==> src/rtl/laser500_prg_loader.sv <==
// Laser 500 PRG/BIN download loader: streams HPS file bytes into CPU RAM
// through a 4-deep write FIFO and patches the BASIC end pointer after PRGs.
module laser500_prg_loader #(
    parameter logic [15:0] BIN_BASE = 16'h8995,
    parameter logic [15:0] END_PTR  = 16'h83E9
) (
    input  logic        clk_sys,
    input  logic        reset_n,
    input  logic        ioctl_download,
    input  logic [7:0]  ioctl_index,
    input  logic        ioctl_wr,
    input  logic [24:0] ioctl_addr,
    input  logic [7:0]  ioctl_data,
    output logic        ioctl_wait,
    output logic [15:0] ram_addr,
    output logic [7:0]  ram_din,
    output logic        ram_wr,
    input  logic        ram_ack,
    output logic        cpu_hold,
    output logic        load_done,
    output logic        load_err
);

    localparam logic [2:0] S_IDLE   = 3'd0;
    localparam logic [2:0] S_HDR_LO = 3'd1;
    localparam logic [2:0] S_HDR_HI = 3'd2;
    localparam logic [2:0] S_DATA   = 3'd3;
    localparam logic [2:0] S_DRAIN  = 3'd4;
    localparam logic [2:0] S_PTR_LO = 3'd5;
    localparam logic [2:0] S_PTR_HI = 3'd6;
    localparam logic [2:0] S_DONE   = 3'd7;

    logic [2:0]  state_q, state_d;
    logic        dl_q;
    logic        prg_q, prg_d;
    logic [15:0] ptr_q, ptr_d;
    logic [24:0] exp_q, exp_d;
    logic        err_q, err_d;
    logic [15:0] fa_q [4];
    logic [7:0]  fd_q [4];
    logic [1:0]  wp_q, rp_q;
    logic [2:0]  cnt_q, cnt_d;
    logic        push, pop, in_ptr, rise;

    assign rise       = ioctl_download && !dl_q;
    assign in_ptr     = (state_q == S_PTR_LO) || (state_q == S_PTR_HI);
    assign ioctl_wait = (cnt_q >= 3'd3) || (state_q == S_DRAIN) || in_ptr;
    assign ram_wr     = (cnt_q != 3'd0) || in_ptr;
    assign pop        = ram_ack && (cnt_q != 3'd0);
    assign cpu_hold   = (state_q != S_IDLE);
    assign load_done  = (state_q == S_DONE);
    assign load_err   = err_q;

    always_comb begin
        ram_addr = '0;
        ram_din  = '0;
        unique case (1'b1)
            state_q == S_PTR_LO: begin
                ram_addr = END_PTR;
                ram_din  = ptr_q[7:0];
            end
            state_q == S_PTR_HI: begin
                ram_addr = END_PTR + 16'd1;
                ram_din  = ptr_q[15:8];
            end
            cnt_q != 3'd0: begin
                ram_addr = fa_q[rp_q];
                ram_din  = fd_q[rp_q];
            end
            default: ;
        endcase
    end

    always_comb begin
        state_d = state_q;
        prg_d   = prg_q;
        ptr_d   = ptr_q;
        exp_d   = exp_q;
        err_d   = err_q;
        push    = 1'b0;
        // Every accepted byte, header included, is checked against its offset
        if (ioctl_wr && !ioctl_wait &&
            (state_q == S_HDR_LO || state_q == S_HDR_HI || state_q == S_DATA)) begin
            exp_d = exp_q + 25'd1;
            if (ioctl_addr != exp_q) err_d = 1'b1;
        end
        unique case (state_q)
            S_IDLE: begin
                if (rise && ioctl_index == 8'd1) begin
                    state_d = S_HDR_LO;
                    prg_d   = 1'b1;
                    exp_d   = '0;
                    err_d   = 1'b0;
                end else if (rise && ioctl_index == 8'd2) begin
                    state_d = S_DATA;
                    prg_d   = 1'b0;
                    ptr_d   = BIN_BASE;
                    exp_d   = '0;
                    err_d   = 1'b0;
                end
            end
            S_HDR_LO: begin
                if (!ioctl_download) begin
                    state_d = S_IDLE;
                    err_d   = 1'b1;
                end else if (ioctl_wr) begin
                    ptr_d[7:0] = ioctl_data;
                    state_d    = S_HDR_HI;
                end
            end
            S_HDR_HI: begin
                if (!ioctl_download) begin
                    state_d = S_IDLE;
                    err_d   = 1'b1;
                end else if (ioctl_wr) begin
                    ptr_d[15:8] = ioctl_data;
                    state_d     = S_DATA;
                end
            end
            S_DATA: begin
                if (ioctl_wr && !ioctl_wait) begin
                    push  = 1'b1;
                    ptr_d = ptr_q + 16'd1;
                end
                if (!ioctl_download) state_d = S_DRAIN;
            end
            S_DRAIN: begin
                if (cnt_q == 3'd0) state_d = prg_q ? S_PTR_LO : S_DONE;
            end
            S_PTR_LO: if (ram_ack) state_d = S_PTR_HI;
            S_PTR_HI: if (ram_ack) state_d = S_DONE;
            S_DONE:   state_d = S_IDLE;
            default:  state_d = S_IDLE;
        endcase
    end

    always_comb begin
        cnt_d = cnt_q;
        unique case ({push, pop})
            2'b10:   cnt_d = cnt_q + 3'd1;
            2'b01:   cnt_d = cnt_q - 3'd1;
            default: cnt_d = cnt_q;
        endcase
    end

    // dl_q resets high so a download already active at release is not a start
    always_ff @(posedge clk_sys or negedge reset_n) begin
        if (!reset_n) begin
            state_q <= S_IDLE;
            dl_q    <= 1'b1;
            prg_q   <= 1'b0;
            ptr_q   <= '0;
            exp_q   <= '0;
            err_q   <= 1'b0;
            wp_q    <= '0;
            rp_q    <= '0;
            cnt_q   <= '0;
        end else begin
            state_q <= state_d;
            dl_q    <= ioctl_download;
            prg_q   <= prg_d;
            ptr_q   <= ptr_d;
            exp_q   <= exp_d;
            err_q   <= err_d;
            cnt_q   <= cnt_d;
            if (push) wp_q <= wp_q + 2'd1;
            if (pop)  rp_q <= rp_q + 2'd1;
        end
    end

    always_ff @(posedge clk_sys) begin
        if (push) begin
            fa_q[wp_q] <= ptr_q;
            fd_q[wp_q] <= ioctl_data;
        end
    end

endmodule

==> config.mk <==
export PLATFORM = ihp-sg13g2
export DESIGN_NAME = laser500_prg_loader
export DESIGN_NICKNAME = d
export VERILOG_FILES = /design/src/rtl/laser500_prg_loader.sv
export SDC_FILE = /design/constraint.sdc
export NUM_CORES = 1
export LEC_CHECK = 0
export BUFFER_PORTS_ARGS = -buffer_cell sg13g2_buf_2
export CAP_MARGIN = 0
export CELL_PAD_IN_SITES_DETAIL_PLACEMENT = 0
export CELL_PAD_IN_SITES_GLOBAL_PLACEMENT = 2
export CORE_ASPECT_RATIO = 0.7
export CORE_MARGIN = 17
export CORE_UTILIZATION = 30
export CTS_CLUSTER_DIAMETER = 150
export DETAILED_ROUTE_END_ITERATION = 8
export GPL_TIMING_DRIVEN = 0
export MAX_ROUTING_LAYER = Metal4
export PLACE_DENSITY = 0.61
export SYNTH_ARGS = -nofsm -noshare
export SYNTH_HDL_FRONTEND = slang
export SYNTH_SLANG_ARGS = --single-unit
==> constraint.sdc <==
create_clock -name clk_sys -period 1.25 [get_ports clk_sys]
set_input_delay 0.125 -clock clk_sys [delete_from_list [all_inputs] [get_ports clk_sys]]
set_output_delay 0.125 -clock clk_sys [all_outputs]
set_load 0.05 [all_outputs]
### Word-level counts from Yosys, hierarchy flattened

Memories as Yosys holds them, arrays and structs flattened.
Index checks and enable logic that the tools add are counted.

* bits in registers: 54
* memory bits (writable): 96
* bits of input ports: 46
* output and inout bits: 29
* logic and storage cells: 110
* memories: 2

* add/sub/neg operators: 6
* order comparisons: 1
* eq/ne operators: 26
* mux-type cells: 38
* reductions and logical operators: 27

Memory list
* fa_q: words 4, bits a word 16, rd ports 1, clocked after memory_dff 0, write ports 1, RTL line 39 `logic [15:0] fa_q [4];`
* fd_q: words 4, bits a word 8, rd ports 1, clocked after memory_dff 0, write ports 1, RTL line 40 `logic [7:0] fd_q [4];`

Operators with widths (number)
* $mux W25: 4
* $pmux W8 S3: 3
* $mux W16: 3
* $pmux W16 S3: 1
* $mux W3: 10
* $add A25 B1 Y25 const B: 1
* $ne A25 B25 Y1: 1
* $pmux W3 S8: 1
* $ne A2 B2 Y1 const B: 10
* $add A16 B1 Y16 const B: 1
* $mux W8: 2
* $eq A3 B3 Y1 const B: 4
* $reduce_and A6 Y1: 2
* $reduce_bool A3 Y1: 4
* $mux W1: 11
* $ne A3 B3 Y1 const B: 3
* $eq A8 B1 Y1 const B: 1
* $eq A8 B2 Y1 const B: 1
* $reduce_and A7 Y1: 1
* $eq A3 B2 Y1 const B: 2
* $logic_and A1 B1 Y1: 6
* $logic_not A3 Y1: 2
* $logic_or A1 B1 Y1: 6
* $pmux W3 S2: 1
* 14 further kinds: 17

### Longest topological paths before layout

Gate-level depths: netlist of run 1.

* depth after elaboration: 10
* mapped depth: 13
* depth with buffers taken out: 7

### Worst setup path after synthesis of run 1

Ideal clock, no wire load.

* path kind: reg-to-output
* from: register rp_q[0]
* to: output ram_addr[7]
* arrival time: 1.361 ns
* required time: 1.125 ns
* slack: -0.236 ns
* cell stages (with the launch flop): 6
* path buffers: 2
* cells stage by stage: dfrbpq_1 buf_2 buf_1 mux4_1 inv_1 o21ai_1

* longest elaborated chain between the ends: 2

RTL lines
* from (decl): RTL line 41 `logic [1:0] wp_q, rp_q;`
* from (signal assigned): RTL line 167 `if (pop) rp_q <= rp_q + 2'd1;`
* $mem_v2 Z4 W16
* $pmux W16 S3: RTL line 57 `unique case (1'b1)`
* to (decl): RTL line 15 `output logic [15:0] ram_addr,`

No other way between the ends.

### Worst setup path after layout of run 1

* from: register rp_q[0]
* to: output ram_addr[10]

Same word-level chain as after synthesis.

==> results.ini, run 1 <==
[status]
run_status = finished with violations
failed_checks = fanout limit, setup timing

[power_and_ir_drop]
netSwitchingPower_mw = 6.949
clockPowerShare_pct = 21.8
switching_share_pct = 27.19
pwr-share-seq_pct = 36.8
vdd.ir_drop.worst_uv = 15740
total_power_divided_by_cell_area_mw_per_mm2 = 1157
power.leakage_nw = 1827
share_comb_of_total_power_pct = 41.4
finalPower_mw = 25.56
intPower_mw = 18.61

[clock_tree]
clk_pin_slew_ps = 30
cts_htree_levels = 5
cts_tree = done
clockRootBuffer = sg13g2_buf_8
clock_path_buffers = 3
clock_sinks = 150
worst_skew_pair.late_latency_ps = 380
cts-buffers-inserted = 49

[die]
floorplan.initialDensity_pct = 30.77
coreArea_mm2 = 0.04799
floorplan.rows = 48
die_outline_height_um = 219.6
design.die.area_mm2 = 0.06570
die_width_um = 299.2
num_tap_cells = 0
floorplan.io_pins = 75

[logic_synthesis]
synth_top_cells_by_area = sg13g2_dfrbpq_1 50%, sg13g2_mux2_1 11%, sg13g2_mux4_1 6.2%
avgSynthCellArea_um2 = 19.64
yosys.area_share.xor_xnor_pct = 5.210
synthCells = 752
post_synth_mux_area_share_pct = 17.62
synth_comb_area_leader = multiplexers
synth_warnings = 1
yosysTopAreaCellShare_pct = 49.77
ys_ff_latch = 150
synth_simple_gate_area_share_pct = 13.09
synth-seq-area-share_pct = 49.77
synthesis.area_mm2 = 0.01477
synth_cell_type_count = 38
synth_compound_area_share_pct = 6.778
yosys.area.top_type = sg13g2_dfrbpq_1

[critical_path]
crit_path_start_kind = flop
critical_path_class = flop to output pin
worst_r2r_path_depth = 14
reg2reg_setup_slack_ps = -210
critical_path_arrival_ps = 1350
required_ps = 1120
setup.worst_path.end_class = output pin
r2r_end = fd_q[2][1]
r2r_start = state_q[2]
worst-path-max-fanout = 8

[placed_design]
dpl_worst_slack_ps = -960.6
finalWeightedCongestion = 0.5641
io_buffer_count = 66
postPlaceCellArea_mm2 = 0.01655
place.detailed.hpwl_um = 27770
dp.cells = 962

[hold_path]
holdPathEnd = rp_q[0]
hold_class = input pin to flop
worst_hold_startpoint = ram_ack
worst_hold_path.num_cells = 3

[timing]
grt_setup_unrepaired = true
maximum_frequency_from_static_timing_analysis_ghz = 0.6779
pins_over_their_fanout_limit = 1
whs_ps = 39.26
finalSetupTns_ps = -25800
report.final.slew_viol_count = 0
timing.final.setup_violations = 167
final_worst_slack_ps = -225.0
worst_pin_slew_ps = 341.6
fin_worst_skew_ps = 6.842
hold_violations = 0
period_needed_ps = 1475
maxSlewHeadroom_pct = 86.38
min_period_over_period_pct = 118.0

[finish]
ant_diodes = 0
final_layout_size_suffix_gt1_share_pct = 31.57
instances_no_fill = 1156
final_design_area_no_fill_mm2 = 0.02209
final_common_cell = sg13g2_dfrbpq_1
layout.cells.most_common_list = 139 x sg13g2_dfrbpq_1, 121 x sg13g2_buf_8, 96 x sg13g2_buf_1, 96 x sg13g2_tiehi, 93 x sg13g2_mux2_1
final_util_pct = 46.03
fin_nets = 1194
fillerInstances = 2763
synthToLayoutAreaGrowth_pct = 49.59

[drt]
detailed_router_s_first_iteration_violation_count = 224
avgRoutedWirePerCell_um = 32.99
drcViolationCount = 0
vias_per_cell = 5.639
postRouteAntennaNets = 0
detailedRoute.firstPassIterationCount = 4
detail_route.wirelength_um = 38140
vias = 6519

[global_routing]
grt_antenna_before_repair = 0
globalRouteTotalUtil_pct = 10.59
grt-ovfl-total = 0
largest_net_degree_at_the_start_of_global_routing = 17
first_global_vias = 7181
grt_pass1_wl_um = 55500

[run]
cap_violations = 0

## Yosys cell counts (all sizes together)
| cell type | instances |
|---|---|
| nand3 | 27 |
| mux2 | 93 |
| and2 | 10 |
| nor4 | 11 |
| nand3b | 1 |
| dfrbpq | 150 |
| or2 | 3 |
| xnor2 | 13 |
| o21ai | 52 |
| a21oi | 23 |
| a22oi | 20 |
| a221oi | 5 |
| buf | 79 |
| xor2 | 40 |
| inv | 37 |
| nand4 | 21 |
| and3 | 5 |
| tiehi | 1 |
| or3 | 1 |
| nor2 | 53 |
| nand2 | 41 |
| nor3 | 11 |
| mux4 | 24 |
| and4 | 4 |
| nand2b | 12 |
| a21o | 2 |
| nor2b | 13 |
## routing by layer
| layer | part of all wire [%] | routed length [um] | GRT usage [%] |
|---|---|---|---|
| Metal2 | 46 | 17500 | 15.31 |
| Metal5 | 0 | 0 | - |
| Metal3 | 53 | 20180 | 15.05 |
| Metal4 | 1.2 | 463 | 0.2222 |
## worst max path at each step
stage,slack [ps],from,to,cells after the start
floorplan,-7,state_q[2],fa_q[3][11],13
global placement,-410,state_q[1],ram_addr[15],8
detailed placement,-960,state_q[1],fa_q[3][11],15
CTS,-280,rp_q[0],ram_din[2],7
global route,-330,rp_q[0],ram_addr[8],8
finish,-230,rp_q[0],ram_addr[10],8
## power by group through the flow
stage	clock network, mW	logic [mW]	registers, mW
final	5.58	10.6	9.41
after floorplan	0	5.25	9.15
after global placement	0	7.02	9.35
after detailed placement	0	7.33	9.35
after global routing	5.90	11.3	9.54
after CTS	5.63	10.1	9.36
## what timing repair did
action | 4_1_cts | 5_1_grt
setup endpoints to repair | 172 | 173
setup buffers | 137 | 48
resized for setup | 309 | 97
endpoints found under the hold margin | 7 | 1
hold buffers | 5 | 1
pin swaps | 53 | 46
## sequential cells by signal, indices dropped and copies added, names as in the netlist
signal / flops
exp_q: 25
fd_q: 32
prg_q: 1
dl_q: 1
ptr_q: 16
state_q: 3
fa_q: 64
cnt_q: 3
wp_q: 2
rp_q: 2
load_err: 1
## cell families after synthesis
group / Yosys count
multiplexers: 117
AO/OA/AOI/OAI: 102
AND/OR/NAND/NOR: 213
flip-flops: 150
XOR/XNOR: 53
buffers and inverters: 116
other: 1
## critical path, stage by stage (launching register included)
cell and delay [ps]:
sg13g2_dfrbpq_1 180, sg13g2_buf_8 90, sg13g2_buf_16 70, sg13g2_buf_16 80
sg13g2_buf_1 80, sg13g2_buf_8 80, sg13g2_mux4_1 180, sg13g2_nor2b_2 120
sg13g2_buf_8 100
## area by class of cell
cell class | instances | area [um2] | share of cell area (%)
plain buffers | 62 | 1243 | 5.627
clock buffers | 49 | 1504 | 6.810
clock inverters | 10 | 54.43 | 0.2464
inverters | 37 | 221.4 | 1.002
multi-input cells | 485 | 6541 | 29.61
flip-flops and latches | 150 | 7368 | 33.36
tie cells | 96 | 696.7 | 3.154
repair buffers | 267 | 4460 | 20.19
Note: power is estimated with default switching activity, not from simulation.
==> inputs of run 2 (changes only) <==
--- a/config.mk
+++ b/config.mk
@@ -9,14 +9,13 @@
 export CAP_MARGIN = 0
 export CELL_PAD_IN_SITES_DETAIL_PLACEMENT = 0
 export CELL_PAD_IN_SITES_GLOBAL_PLACEMENT = 2
-export CORE_ASPECT_RATIO = 0.7
 export CORE_MARGIN = 17
-export CORE_UTILIZATION = 30
+export CORE_UTILIZATION = 38
 export CTS_CLUSTER_DIAMETER = 150
 export DETAILED_ROUTE_END_ITERATION = 8
 export GPL_TIMING_DRIVEN = 0
 export MAX_ROUTING_LAYER = Metal4
-export PLACE_DENSITY = 0.61
+export PLACE_DENSITY = 0.75
 export SYNTH_ARGS = -nofsm -noshare
 export SYNTH_HDL_FRONTEND = slang
 export SYNTH_SLANG_ARGS = --single-unit
==> run 2 against run 1 <==
Effect of this change:
- the flow still finishes with violations (fanout limit, setup timing)
- clock-buffer cell count did not move
- clock power fell by 0.9%
- largest power group unchanged
- combinational power barely moved
- clock skew rose by 22 ps
- flip-flop and latch count did not move
- utilization rose by 13 points
- fmax fell by 5.9%
- die area fell by 19%
==> results.ini, run 2 (synthesized netlist as in run 1, its figures left out) <==
[power_and_ir_drop]
netSwitchingPower_mw = 6.905
pwr-share-seq_pct = 36.3
vdd.ir_drop.worst_uv = 27610
power.leakage_nw = 1199
clockPowerShare_pct = 21.5
switching_share_pct = 26.81
intPower_mw = 18.85
total_power_divided_by_cell_area_mw_per_mm2 = 1157
share_comb_of_total_power_pct = 42.2

[finish]
layout.cells.most_common_list = 139 x sg13g2_dfrbpq_1, 118 x sg13g2_buf_8, 114 x sg13g2_buf_1, 96 x sg13g2_tiehi, 93 x sg13g2_mux2_1
flip_flop_count_of_the_largest_register_all_copies_and_words_added = 64
final_layout_size_suffix_gt1_share_pct = 30.75
instances_no_fill = 1174
synthToLayoutAreaGrowth_pct = 50.74
fin_nets = 1212
largest-register = fa_q
final_design_area_no_fill_mm2 = 0.02226
reg_top3 = fa_q x64, fd_q x32, exp_q x25
final_util_pct = 58.67
final_common_cell = sg13g2_dfrbpq_1
ant_diodes = 0

[status]
run_status = finished with violations
failed_checks = fanout limit, setup timing

[die]
floorplan.rows = 51
die_width_um = 231.1
num_tap_cells = 0
floorplan.initialDensity_pct = 38.92
coreArea_mm2 = 0.03794
design.die.area_mm2 = 0.05342
die_outline_height_um = 231.1
floorplan.io_pins = 75

[placed_design]
place.detailed.hpwl_um = 24860
dpl_worst_slack_ps = -883.3
finalWeightedCongestion = 0.6300
dp.cells = 961
postPlaceCellArea_mm2 = 0.01655
io_buffer_count = 66

[critical_path]
critical_path_arrival_ps = 1830
critical_path_class = flop to flop
setup.worst_path.end_class = flop
reg2reg_setup_slack_ps = -320
required_ps = 1510
r2r_start = state_q[0]
worst-path-max-fanout = 8
r2r_end = fa_q[0][9]
worst_r2r_path_depth = 14
crit_path_start_kind = flop

[drt]
detailedRoute.firstPassIterationCount = 4
detailed_router_s_first_iteration_violation_count = 376
postRouteAntennaNets = 0
wl_metal2_um = 18740
detail_route.wirelength_um = 35910
vias = 6731
drcViolationCount = 0
avgRoutedWirePerCell_um = 30.59
vias_per_cell = 5.733
metal3_wirelength_um = 16170
metal4WireLength_um = 998

[clock_tree]
clock_path_buffers = 3
clockRootBuffer = sg13g2_buf_8
cts-buffers-inserted = 49
cts_tree = done
clock_sinks = 150
clk_pin_slew_ps = 30
cts_htree_levels = 5
worst_skew_pair.late_latency_ps = 390

[global_routing]
grt-ovfl-total = 0
largest_net_degree_at_the_start_of_global_routing = 17
grt_pass1_wl_um = 53010
globalRouteTotalUtil_pct = 12.15
grt_antenna_before_repair = 0
first_global_vias = 7142

[timing]
fin_worst_skew_ps = 28.80
min_period_over_period_pct = 125.4
hold_violations = 0
grt_setup_unrepaired = true
timing.final.setup_violations = 166
period_needed_ps = 1567
report.final.slew_viol_count = 0
whs_ps = 35.73
pins_over_their_fanout_limit = 1
worst_pin_slew_ps = 272.4
final_worst_slack_ps = -317.3
maxSlewHeadroom_pct = 89.13
maximum_frequency_from_static_timing_analysis_ghz = 0.6380

[hold_path]
worst_hold_startpoint = ram_ack
worst_hold_path.num_cells = 3
holdPathEnd = rp_q[1]
hold_class = input pin to flop

[run]
cap_violations = 0

-- run 2: how the worst max path moves through the flow --
stage                     startpoint          end  slack (ps)  cells after the start
final                     state_q[0]   fa_q[0][9]        -320                     14
after global routing         rp_q[0]   ram_din[2]        -450                      7
after CTS                 state_q[0]   ram_din[2]        -330                      7
after detailed placement  state_q[1]  fa_q[3][11]        -880                     15
after global placement       rp_q[1]   ram_din[2]        -400                      6
after floorplan           state_q[2]  fa_q[3][11]          -7                     13
-- run 2: power by group through the flow --
stage               registers (mW)  logic, mW  clock network, mW
global route                  9.48       11.5               5.85
finish                        9.35       10.9               5.53
floorplan                     9.15       5.25                  0
global placement              9.32       6.83                  0
detailed placement            9.34       7.14                  0
CTS                           9.32       9.84               5.59
-- run 2: final cells by class --
cell class	instances	area, um2
Fill cell	1947	15680
Sequential cell	150	7368
Multi-Input combinational cell	485	6532
Timing Repair Buffer	284	4697
Clock buffer	49	1504
Buffer	63	1192
Tie cell	96	696.7
Inverter	37	212.3
Clock inverter	10	54.43
-- run 2: metrics by stage --
step	total power [mW]	TNS (ps)
floorplan	14.40	-51.40
global placement	16.15	-28670
detailed placement	16.49	-86070
CTS	24.75	-30390
global route	26.86	-47250
finish	25.76	-34530
-- run 2: per-layer routing --
| layer | GRT usage [%] | part of all wire (%) | vias to the layer above |
|---|---|---|---|
| Metal3 | 14.58 | 45 | 141 |
| Metal1 | - | - | 3508 |
| Metal5 | - | 0 | - |
| Metal2 | 20.84 | 52 | 3082 |
| Metal4 | 0.3250 | 2.8 | 0 |
-- run 2: timing repair --
action	4_1_cts	5_1_grt
setup buffers	143	78
gates resized for setup	294	120
hold buffers	5	2
setup endpoints to repair	174	174
pin swaps	56	56
hold endpoints to repair	9	3
-- run 2: critical path: stages, from the launching register on --
cell	delay, ps
sg13g2_dfrbpq_1	190
sg13g2_buf_8	90
sg13g2_nand2_2	60
sg13g2_a221oi_1	150
sg13g2_buf_2	120
sg13g2_buf_2	80
sg13g2_buf_2	70
sg13g2_nand2_2	70
sg13g2_nor2_2	80
sg13g2_nand2b_1	100
sg13g2_buf_8	100
sg13g2_buf_8	80
sg13g2_buf_16	70
sg13g2_buf_16	80
sg13g2_mux2_1	130
==> inputs of run 3 (changes only) <==
--- a/config.mk
+++ b/config.mk
@@ -9,13 +9,14 @@
 export CAP_MARGIN = 0
 export CELL_PAD_IN_SITES_DETAIL_PLACEMENT = 0
 export CELL_PAD_IN_SITES_GLOBAL_PLACEMENT = 2
+export CORE_ASPECT_RATIO = 1.4
 export CORE_MARGIN = 17
-export CORE_UTILIZATION = 38
+export CORE_UTILIZATION = 42
 export CTS_CLUSTER_DIAMETER = 150
 export DETAILED_ROUTE_END_ITERATION = 8
 export GPL_TIMING_DRIVEN = 0
 export MAX_ROUTING_LAYER = Metal4
-export PLACE_DENSITY = 0.75
+export PLACE_DENSITY = 0.79
 export SYNTH_ARGS = -nofsm -noshare
 export SYNTH_HDL_FRONTEND = slang
 export SYNTH_SLANG_ARGS = --single-unit
==> constraint.sdc (replaced) <==
create_clock -name clk_sys -period 1.7 [get_ports clk_sys]
set_input_delay 0.17 -clock clk_sys [delete_from_list [all_inputs] [get_ports clk_sys]]
set_output_delay 0.17 -clock clk_sys [all_outputs]
set_load 0.05 [all_outputs]
==> run 3 against run 2 <==
Effect of this change:
- the run ends with fanout limit unresolved
- fmax decreased by 4.3%
- global-route usage increased by 0.15 points
- utilization decreased by 5.0 points
- critical path type unchanged
- clock-buffer cell count unchanged
- register-to-register slack improved by 380 ps
==> results.ini, run 3 (synthesized netlist as in run 1, its figures left out) <==
[placed_design]
io_buffer_count = 66
place.detailed.hpwl_um = 25070
finalWeightedCongestion = 0.5850

[timing]
hold_violations = 0
maxSlewHeadroom_pct = 84.11
min_period_over_period_pct = 96.33
finalSetupTns_ps = 0
pins_over_their_fanout_limit = 1
report.final.slew_viol_count = 0
worst_pin_slew_ps = 398.4
fin_worst_skew_ps = 7.474
maximum_frequency_from_static_timing_analysis_ghz = 0.6106
period_needed_ps = 1638
grt_setup_unrepaired = true
timing.final.setup_violations = 0

[hold_path]
hold_class = input pin to flop
worst_hold_startpoint = ioctl_index[1]
holdPathEnd = prg_q
worst_hold_path.num_cells = 3

[finish]
ant_diodes = 0
largest-register = fa_q
fillerInstances = 1945
flip_flop_count_of_the_largest_register_all_copies_and_words_added = 64
final_layout_size_suffix_gt1_share_pct = 20.42
synthToLayoutAreaGrowth_pct = 25.82
layout.cells.most_common_list = 149 x sg13g2_dfrbpq_1, 96 x sg13g2_tiehi, 93 x sg13g2_mux2_1, 85 x sg13g2_buf_2, 80 x sg13g2_buf_1
final_common_cell = sg13g2_dfrbpq_1
reg_top3 = fa_q x64, fd_q x32, exp_q x25
fin_nets = 1086

[critical_path]
r2r_start = state_q[1]
r2r_end = ptr_q[13]
required_ps = 1950
slowest_stage = sg13g2_nand4_1
cp_top_family = buffers and inverters
worst_r2r_path_depth = 12
crit_path_start_kind = flop
setup.worst_path.end_class = flop
critPathMaxStageDelay_ps = 220
cp_num_buf_inv = 6
critical_path_arrival_ps = 1880
worst-path-max-fanout = 8
reg2reg_setup_slack_ps = 60
critical_path.cell_chain = buf_8 -> buf_8 -> or2_1 -> buf_2 -> nor2_2 -> inv_1 -> a22oi_1 -> nand4_1 -> buf_2 -> buf_2 -> o21ai_1 -> o21ai_1
critical_path_class = flop to flop
crit_path_frequent_cell = sg13g2_buf_2

[status]
run_status = finished with violations
failed_checks = fanout limit

[die]
die_outline_height_um = 255.9
die_width_um = 192.5
num_tap_cells = 0
coreArea_mm2 = 0.03462
floorplan.initialDensity_pct = 42.65
floorplan.rows = 58
floorplan.io_pins = 75
design.die.area_mm2 = 0.04924

[clock_tree]
clockRootBuffer = sg13g2_buf_8
clock_path_buffers = 3
cts_htree_levels = 5
cts_tree = done
worst_skew_pair.late_latency_ps = 370
clock_sinks = 150
cts-buffers-inserted = 49
clk_pin_slew_ps = 30

[global_routing]
largest_net_degree_at_the_start_of_global_routing = 17
grt_antenna_before_repair = 0
grt_pass1_wl_um = 49050
grt-ovfl-total = 0
globalRouteTotalUtil_pct = 12.30
first_global_vias = 6663

[drt]
detailedRoute.firstPassIterationCount = 4
drcViolationCount = 0
detail_route.wirelength_um = 32620
avgRoutedWirePerCell_um = 31.12
vias_per_cell = 6.086
vias = 6378
postRouteAntennaNets = 0
detailed_router_s_first_iteration_violation_count = 308

[power_and_ir_drop]
power.leakage_nw = 1125
finalPower_mw = 16.52
total_power_divided_by_cell_area_mw_per_mm2 = 889.5
vdd.ir_drop.worst_uv = 9840

[run]
cap_violations = 0

[run 3: layout make-up]
cell class	instances	area [um2]	share of cell area, %
Tie cell	96	696.7	3.750
Clock buffer	49	1504	8.097
Sequential cell	150	7350	39.56
Inverter	37	203.2	1.094
Clock inverter	10	54.43	0.2930
Multi-Input combinational cell	485	6332	34.09
Timing Repair Buffer	144	1464	7.882
Buffer	77	972.5	5.235
[run 3: power breakdown]
group / internal, mW / switching (mW)
clock: 2.81 / 1.26
sequential: 6.43 / 0.426
combinational: 2.76 / 2.84
total: 12.0 / 4.53
[run 3: worst register-to-register path, stage delays in order, from the launching register on]
cell and delay [ps]:
sg13g2_dfrbpq_1 180, sg13g2_buf_8 80, sg13g2_buf_8 80, sg13g2_or2_1 100
sg13g2_buf_2 100, sg13g2_nor2_2 90, sg13g2_inv_1 60, sg13g2_a22oi_1 160
sg13g2_nand4_1 230, sg13g2_buf_2 140, sg13g2_buf_2 120, sg13g2_o21ai_1 120
sg13g2_o21ai_1 60
[run 3: how the worst max path moves through the flow]
stage	startpoint	endpoint	slack (ps)	cells after the start
3_5_place_dp	state_q[1]	fa_q[3][15]	-550	15
6_report	state_q[1]	ptr_q[13]	60	12
3_3_place_gp	rp_q[0]	ram_din[2]	-150	6
4_1_cts	rp_q[1]	ram_din[2]	-20	6
2_1_floorplan	rp_q[0]	ram_addr[7]	170	5
5_1_grt	state_q[1]	ram_din[3]	-40	10
[run 3: metrics by stage]
step	utilization (%)	instance area [um2]	hold WS (ps)	instances	setup slack, ps
after detailed placement	47.40	16410	276.5	962	-550.9
final	53.66	18580	34.33	1048	62.32
after global placement	46.37	16050	271.8	913	-147.7
after CTS	52.89	18310	15.84	1030	-18.70
after global routing	53.66	18580	13.92	1048	-36.46
after floorplan	-	15460	262.2	847	169.2
[run 3: timing repair]
item                                   CTS  global route
setup buffers                            8            19
setup endpoints to repair              126           101
hold buffers                             2             0
endpoints found under the hold margin    2             0
cloned                                   0             0
resized for setup                       57            23
pin swaps                                7            13
[run 3: layer usage]
metal	vias to the layer above	routed length (um)	share of wire, %	track usage (%)
Metal1	3257	-	-	-
Metal2	2970	18790	58	24.39
Metal3	151	12680	39	12.38
Metal4	0	1148	3.5	0.1066
Metal5	-	0	0	-
